File: config.mk
export PLATFORM = asap7
export DESIGN_NAME = ycr_serial_debug_mlane
export DESIGN_NICKNAME = d
export VERILOG_FILES = /design/src/rtl/ycr_serial_debug_mlane.sv
export SDC_FILE = /design/constraint.sdc
export NUM_CORES = 1
export LEC_CHECK = 0
export BUFFER_PORTS_ARGS = -buffer_cell BUFx4_ASAP7_75t_R
export CAP_MARGIN = 25
export CORE_ASPECT_RATIO = 1.1
export CORE_MARGIN = 0.5
export CORE_UTILIZATION = 60
export CORNER = TC
export CTS_BUF_LIST = BUFx16f_ASAP7_75t_R
export DETAILED_ROUTE_END_ITERATION = 10
export PLACE_DENSITY = 0.82
export REMOVE_ABC_BUFFERS = 1
export SKIP_CTS_REPAIR_TIMING = 1
export SYNTH_ARGS = -nofsm -noshare
export SYNTH_HDL_FRONTEND = slang
export SYNTH_SLANG_ARGS = --single-unit
File: constraint.sdc
# times in ps, capacitances in fF
create_clock -name clk -period 470 [get_ports clk]
set_clock_uncertainty 15 [all_clocks]
set_input_delay 94 -clock clk [delete_from_list [all_inputs] [get_ports clk]]
set_output_delay 94 -clock clk [all_outputs]
set_load 1 [all_outputs]
File: src/rtl/ycr_serial_debug_mlane.sv
// ---------------------------------------------------------------------------
// ycr_serial_debug_mlane
//
// Multi-lane serializer for the core's internal debug bus. A DEBUG_WD-bit
// snapshot of debug_bus is split into LANES slices of SLICE_WD bits. Each
// slice is shifted out LSB-first on its own pin. A sync marks bit 0 of every
// frame, a strobe marks the first clk of every bit period, and the bit period
// is cfg_div+1 clks. Frames run back-to-back in continuous mode, or once per
// trig in one-shot mode.
//
// Build option:
//   YCR_SDBG_PARITY_EN - append one even-parity bit per lane, so a frame is
//                        SLICE_WD+1 bits long. Without it, frames are SLICE_WD
//                        bits and no parity logic is built.
//
// Ports:
//   clk                in   core clock
//   reset              in   asynchronous, active-high reset
//   cfg_enable         in   serializer enable
//   cfg_oneshot        in   1: capture only on trig, 0: continuous frames
//   cfg_div            in   bit period = cfg_div+1 clks, latched at frame load
//   trig               in   one-cycle capture request (one-shot mode)
//   debug_bus          in   vector to serialize
//   serial_debug_data  out  lane k carries debug_bus[k*SLICE_WD +: SLICE_WD]
//   serial_debug_sync  out  high during bit 0 of each frame
//   serial_debug_strb  out  one-cycle pulse on the first clk of every bit
//   frame_done         out  one-cycle pulse on the last clk of a frame
// ---------------------------------------------------------------------------
module ycr_serial_debug_mlane #(
  parameter int unsigned DEBUG_WD = 64,
  parameter int unsigned LANES    = 4,
  parameter int unsigned DIV_WD   = 8
) (
  input  logic                clk,
  input  logic                reset,
  input  logic                cfg_enable,
  input  logic                cfg_oneshot,
  input  logic [DIV_WD-1:0]   cfg_div,
  input  logic                trig,
  input  logic [DEBUG_WD-1:0] debug_bus,
  output logic [LANES-1:0]    serial_debug_data,
  output logic                serial_debug_sync,
  output logic                serial_debug_strb,
  output logic                frame_done
);

  localparam int unsigned SLICE_WD = DEBUG_WD / LANES;
`ifdef YCR_SDBG_PARITY_EN
  localparam int unsigned FRAME_LEN = SLICE_WD + 1;
`else
  localparam int unsigned FRAME_LEN = SLICE_WD;
`endif
  localparam int unsigned CNT_WD = $clog2(FRAME_LEN + 1);
  localparam logic [CNT_WD-1:0] LAST_BIT = CNT_WD'(FRAME_LEN - 1);

  typedef enum logic {StIdle, StShift} state_e;

  state_e                          state_q;
  logic [LANES-1:0][FRAME_LEN-1:0] shreg_q;
  logic [CNT_WD-1:0]               bit_cnt_q;
  logic [DIV_WD-1:0]               div_cnt_q;
  logic [DIV_WD-1:0]               div_lat_q;
  logic                            sync_q;
  logic                            strb_q;
  logic                            trig_pend_q;

  logic                            start;
  logic                            tick;
  logic                            last_bit;
  logic                            load;
  logic [LANES-1:0][FRAME_LEN-1:0] load_val;

  // Per-lane frame image captured at load; the parity bit (when built) sits
  // above the slice so it is shifted out last.
  always_comb begin
    load_val = '0;
    for (int k = 0; k < LANES; k++) begin
`ifdef YCR_SDBG_PARITY_EN
      load_val[k] = {^debug_bus[k*SLICE_WD +: SLICE_WD], debug_bus[k*SLICE_WD +: SLICE_WD]};
`else
      load_val[k] = debug_bus[k*SLICE_WD +: SLICE_WD];
`endif
    end
  end

  assign start    = cfg_enable & (~cfg_oneshot | trig_pend_q);
  assign tick     = (state_q == StShift) && (div_cnt_q == div_lat_q);
  assign last_bit = tick && (bit_cnt_q == LAST_BIT);
  // Reloading on the final tick is what makes continuous frames gapless.
  assign load     = start && ((state_q == StIdle) || last_bit);

  always_ff @(posedge clk or posedge reset) begin
    if (reset) begin
      state_q     <= StIdle;
      shreg_q     <= '0;
      bit_cnt_q   <= '0;
      div_cnt_q   <= '0;
      div_lat_q   <= '0;
      sync_q      <= 1'b0;
      strb_q      <= 1'b0;
      trig_pend_q <= 1'b0;
    end else begin
      // A trig coinciding with a load re-arms for the next frame.
      if (load) begin
        trig_pend_q <= trig & cfg_enable;
      end else if (trig & cfg_enable) begin
        trig_pend_q <= 1'b1;
      end

      if (load) begin
        state_q   <= StShift;
        shreg_q   <= load_val;
        bit_cnt_q <= '0;
        div_cnt_q <= '0;
        div_lat_q <= cfg_div;
        sync_q    <= 1'b1;
        strb_q    <= 1'b1;
      end else if (state_q == StShift) begin
        if (tick) begin
          div_cnt_q <= '0;
          if (last_bit) begin
            // Clearing the shifter forces the data pins low while idle.
            state_q   <= StIdle;
            shreg_q   <= '0;
            bit_cnt_q <= '0;
            sync_q    <= 1'b0;
            strb_q    <= 1'b0;
          end else begin
            for (int k = 0; k < LANES; k++) begin
              shreg_q[k] <= {1'b0, shreg_q[k][FRAME_LEN-1:1]};
            end
            bit_cnt_q <= bit_cnt_q + 1'b1;
            sync_q    <= 1'b0;
            strb_q    <= 1'b1;
          end
        end else begin
          div_cnt_q <= div_cnt_q + 1'b1;
          strb_q    <= 1'b0;
        end
      end
    end
  end

  always_comb begin
    serial_debug_data = '0;
    for (int k = 0; k < LANES; k++) begin
      serial_debug_data[k] = shreg_q[k][0];
    end
  end

  assign serial_debug_sync = sync_q;
  assign serial_debug_strb = strb_q;
  assign frame_done        = last_bit;

endmodule

==> flow_metrics.py, run 1 <==
metrics = {
    "synth": {
        "yosysSeqAreaShare": 0.4700,
        "yosys.area.top_type": "DFFASRHQNx1",
        "synthCells": 480,
        "syn-mean-instance-area_um2": 0.1495,
        "synth_top_area_share": 0.4700,
        "synth-seq-cells": 89,
        "synth.distinct_cells": 30,
        "syn_area_um2": 71.78,
        "yosysWarnings": 1,
        "synthTopCellsByArea": "DFFASRHQNx1 47%, OA22x2 12%, OAI21x1 10%",
    },
    "detailed_routing": {
        "m3WireLength_um": 645,
        "viasPerCell": 6.767,
        "drt-total-wl_um": 1223,
        "drt_iter0_markers": 91,
        "remaining_drc_errors": 0,
        "first_pass_iters": 3,
        "top_layer": "M5",
        "wl_m4_um": 96,
        "detail_route.wl_per_cell_um": 1.706,
        "ant_nets": 0,
        "via_count": 4852,
        "drt-m2-wl_um": 437,
    },
    "die": {
        "core_area_um2": 117.6,
        "die_w_um": 11.43,
        "num_rows": 42,
        "dieArea_um2": 142.5,
        "start_util": 0.6105,
        "ios": 84,
        "die_y_um": 12.47,
    },
    "finish": {
        "area_growth_pct": 21.67,
        "diodes": 0,
        "final_cell_mix": "89 x DFFASRHQNx1, 89 x TIEHIx1, 83 x BUFx4, 79 x INVx1, 69 x AND3x1",
        "layout-drive-gt1-share": 0.3191,
        "nets": 706,
        "final_area_um2": 87.33,
    },
    "setup_path": {
        "cp_slowest_cell": "DFFASRHQNx1",
        "critical-path-top-delay-family": "compound AO/OA/AOI/OAI gates",
        "start_kind": "register",
        "reg2reg_setup_slack_ps": 78,
        "endpoint_kind": "register",
        "arrival_ps": 416,
        "crit_chain": "XNOR2x1, OA21x2, AND5x2, AO21x2, BUFx6f, OAI21x1, OA22x2",
        "crit_type": "register to register",
        "required_ps": 494,
        "max_stage_delay_ps": 77,
        "cp.buffers_inverters": 1,
        "crit_fanout": 36,
    },
    "placed_design": {
        "dpl.hpwl_um": 807.1,
        "dp_slack_ps": 64.23,
        "numPortBuffers": 83,
        "dpl_cell_area_um2": 84.08,
        "gp_congestion": 0.5097,
    },
    "sta": {
        "finalCriticalPeriod_ps": 392.1,
        "rsz0062_at_grt": "no",
        "tightest_slew_ps": 150.5,
        "hold_violations": 0,
        "tns_ps": 0,
        "period_share": 0.8343,
        "slew_headroom": 0.5298,
        "setup_ws_ps": 77.89,
        "clock.fmax_mhz": 2550,
        "setup_viol": 0,
        "finalMaxSlewViolations": 0,
    },
    "pwr": {
        "ir_worst_vdd_v": 0.004990,
        "power_density_nw_per_um2": 10530,
        "power.leakage_uw": 0.06126,
    },
    "clock_network": {
        "numCtsBuffers": 9,
        "max-clock-path-buffers": 2,
        "cts_tree": "built",
        "clk_pin_slew_worst_paths_ps": 12,
        "clock-sinks": 89,
        "htreeDepth": 3,
        "insertion_delay_ps": 48,
        "cts_root_buf": "BUFx16f",
    },
    "grt": {
        "grt.overflow.total": 0,
        "grt_pass1_wl_um": 2068,
        "grt_usage": 0.1101,
        "grt_max_degree": 78,
        "grt_pass1_vias": 4774,
    },
    "run_status": {
        "status": "complete, no violations",
    },
    "hold_path": {
        "hold_class": "register to register",
    },
    "run": {
        "cap_violations": 0,
    },
}
## cell usage after synthesis, drive strengths merged
library cell	count
AND3	69
AO21	12
DFFASRHQN	89
AO22	1
OAI21	64
AOI22	1
XOR2	1
INV	80
OA22	61
AOI211	1
OR3	3
OA21	13
NOR2	7
AND4	2
AO32	6
AND5	2
OR2	3
AND2	6
BUF	42
OR4	1
AOI21	1
NAND2	6
XNOR2	8
TIEHI	1
## layer usage
layer	up-vias	GRT usage
M7	-	0
M6	0	0
M5	0	0.04197
M4	60	0.02238
M3	276	0.2319
M2	2672	0.2446
M1	1844	-
## sequential cells by signal, summed over array words and instances (netlist names)
signal and cells:
serial_debug_sync 1, div_cnt_q 8, shreg_q 60, state_q 1, bit_cnt_q 5, trig_pend_q 1
div_lat_q 8, serial_debug_strb 1, serial_debug_data 4
## area by class of cell
class	count	area, um^2
flip-flops and latches	89	33.74
multi-input cells	268	30.46
fillers	609	30.24
repair buffers	92	10.02
tie cells	89	3.893
inverters	80	3.528
clock buffers	9	2.887
well taps	84	2.449
clock inverters	6	0.3645
## worst register-to-register path: stages, from the launching register on
cell         delay [ps]
DFFASRHQNx1          77
XNOR2x1              30
OA21x2               26
AND5x2               48
AO21x2               65
BUFx6f               60
OAI21x1              32
OA22x2               31
## kinds of logic (layout without fill, tap and decap cells)
kind of cell	Yosys count	count (layout)	synth area share
xor+xnor	9	9	0.02052
compound gates	160	160	0.2787
flops	89	89	0.4700
buf+inv	122	187	0.1056
simple gates	99	99	0.1245
other cells	1	89	0.0006094
## report_power, final
group / switching, uW / internal [uW] / total, uW
logic: 98.8 / 159 / 258
registers: 80.9 / 359 / 440
clock network: 87.9 / 135 / 222
## final timing paths
| path | start | end | depth (start not counted) |
|---|---|---|---|
| min in group asynchronous | reset | serial_debug_data[1] | 2 |
| max | div_cnt_q[3] | shreg_q[49] | 7 |
| min | serial_debug_sync | serial_debug_sync | 1 |
| max reg2reg | div_cnt_q[3] | shreg_q[49] | 7 |
| min reg2reg | serial_debug_sync | serial_debug_sync | 1 |
| max in group asynchronous | reset | div_lat_q[2] | 3 |
## through the flow
stage | hold WS (ps) | util | instances | total power, uW
global route | 42.54 | 0.7428 | 717 | 947.7
CTS | 42.04 | 0.7428 | 717 | 922.3
floorplan | 40.23 | - | 526 | 652.5
global placement | 42.31 | 0.7097 | 700 | 690.8
finish | 41.66 | 0.7428 | 717 | 919.9
detailed placement | 42.16 | 0.7152 | 702 | 700.1
(Power assumes the default switching activity.)
==> run 2: changes to the inputs <==
- CORE_UTILIZATION: 60 -> 58
- PLACE_DENSITY: 0.82 -> 0.79
- clock period: 470 -> 370 ps (I/O delays scaled with it)
==> flow_metrics.py, run 2 (synthesis gave the netlist of run 1 again) <==
metrics = {
    "sta": {
        "clock.fmax_mhz": 2817,
        "period_share": 0.9595,
        "finalMaxSlewViolations": 0,
        "slew_headroom": 0.5651,
        "tns_ps": 0,
        "rsz0062_at_grt": "no",
        "tightest_slew_ps": 139.2,
        "hold_violations": 0,
        "finalCriticalPeriod_ps": 355.0,
        "setup_viol": 0,
    },
    "detailed_routing": {
        "wl_m4_um": 92,
        "via_count": 4785,
        "drt-total-wl_um": 1213,
        "viasPerCell": 6.609,
        "first_pass_iters": 3,
        "drt_iter0_markers": 181,
        "ant_nets": 0,
        "drt-m2-wl_um": 442,
        "detail_route.wl_per_cell_um": 1.675,
        "m3WireLength_um": 642,
        "remaining_drc_errors": 0,
    },
    "die": {
        "core_area_um2": 122.3,
        "ios": 84,
        "num_rows": 43,
        "start_util": 0.5871,
        "die_y_um": 12.67,
        "die_w_um": 11.61,
        "dieArea_um2": 147.0,
    },
    "placed_design": {
        "dpl.hpwl_um": 787.8,
        "gp_congestion": 0.5125,
        "numPortBuffers": 83,
    },
    "pwr": {
        "power_density_nw_per_um2": 13510,
        "power.leakage_uw": 0.06189,
        "ir_worst_vdd_v": 0.007446,
        "p_int_uw": 836.4,
        "p_clk_frac": 0.250,
        "sequentialPowerShare": 0.467,
        "comb_power_share": 0.283,
        "swShare": 0.2938,
        "power_switching_uw": 348.1,
    },
    "grt": {
        "grt_max_degree": 76,
        "grt_pass1_wl_um": 2056,
        "grt_pass1_vias": 4779,
        "grt_usage": 0.1048,
        "grt.overflow.total": 0,
    },
    "finish": {
        "utilization": 0.7170,
        "area_growth_pct": 22.12,
        "regMostFlops": "shreg_q",
        "reg_top3": "shreg_q: 60 flops, div_cnt_q: 8 flops, div_lat_q: 8 flops",
        "largest_register_ffs": 60,
        "diodes": 0,
        "fill_cells": 666,
        "nets": 710,
        "layout-drive-gt1-share": 0.3245,
        "final_cell_mix": "89 x DFFASRHQNx1, 89 x TIEHIx1, 83 x BUFx4, 79 x INVx1, 69 x AND3x1",
    },
    "clock_network": {
        "max-clock-path-buffers": 2,
        "clk_pin_slew_worst_paths_ps": 12,
        "htreeDepth": 3,
        "numCtsBuffers": 9,
        "cts_tree": "built",
        "insertion_delay_ps": 50,
        "cts_root_buf": "BUFx16f",
        "clock-sinks": 89,
    },
    "setup_path": {
        "r2r_start": "div_cnt_q[3]",
        "rr_worst_depth": 7,
        "r2r_end": "serial_debug_data[2]",
        "arrival_ps": 266,
        "start_kind": "register",
        "reg2reg_setup_slack_ps": 23,
        "crit_type": "register to output pin",
        "crit_fanout": 3,
        "endpoint_kind": "output pin",
        "required_ps": 281,
    },
    "run": {
        "cap_violations": 0,
    },
    "run_status": {
        "status": "complete, no violations",
    },
    "hold_path": {
        "hold_class": "input pin to async pin",
    },
}
==> run 2: critical path, stage by stage, from the launching register on <==
cell         delay [ps]
DFFASRHQNx1          68
XNOR2x1              27
OA21x2               26
AND4x1               31
AND5x1               38
BUFx4                27
==> run 2: stage by stage <==
step	total power, uW	setup slack (ps)	hold slack, ps	instance area, um^2	std cells
after CTS	1181	4.723	37.11	87.39	721
after global routing	1222	7.023	34.89	87.66	724
after global placement	877.3	30.01	41.99	83.94	705
after detailed placement	885.8	27.67	42.28	83.94	705
final	1185	14.98	37.04	87.66	724
after floorplan	828.9	-568.0	40.23	71.54	526
==> run 2: how the worst max path moves through the flow <==
stage | from | end | slack [ps]
2_1_floorplan | cfg_oneshot | serial_debug_data[0] | -568
3_3_place_gp | div_cnt_q[5] | shreg_q[11] | 30
5_1_grt | div_cnt_q[5] | frame_done | 7
3_5_place_dp | div_cnt_q[5] | shreg_q[58] | 28
4_1_cts | div_cnt_q[5] | frame_done | 5
6_report | div_cnt_q[5] | frame_done | 15
==> run 2: power groups by stage <==
stage	Combinational [uW]	Sequential [uW]	Clock (uW)
6_report	335	553	297
3_3_place_gp	318	560	0
3_5_place_dp	324	562	0
5_1_grt	352	562	308
2_1_floorplan	277	552	0
4_1_cts	325	557	299
==> run 2: final cells by class <==
type | count | area (um^2) | share of cell area
tie | 89 | 3.893 | 0.04441
inverter | 80 | 3.528 | 0.04025
clock buffer | 9 | 2.887 | 0.03293
sequential | 89 | 33.74 | 0.3849
multi-input combinational | 268 | 30.46 | 0.3475
tap | 86 | 2.508 | 0.02861
timing repair buffer | 96 | 10.07 | 0.1149
clock inverter | 7 | 0.5686 | 0.006487
==> run 2: layer usage <==
| metal | global-route usage | part of all wire | vias to the layer above |
|---|---|---|---|
| M7 | 0 | 0 | - |
| M6 | 0 | 0 | 0 |
| M5 | 0.03347 | 0.029 | 0 |
| M4 | 0.02095 | 0.076 | 59 |
| M3 | 0.2250 | 0.53 | 255 |
| M2 | 0.2337 | 0.36 | 2618 |
| M1 | - | - | 1853 |
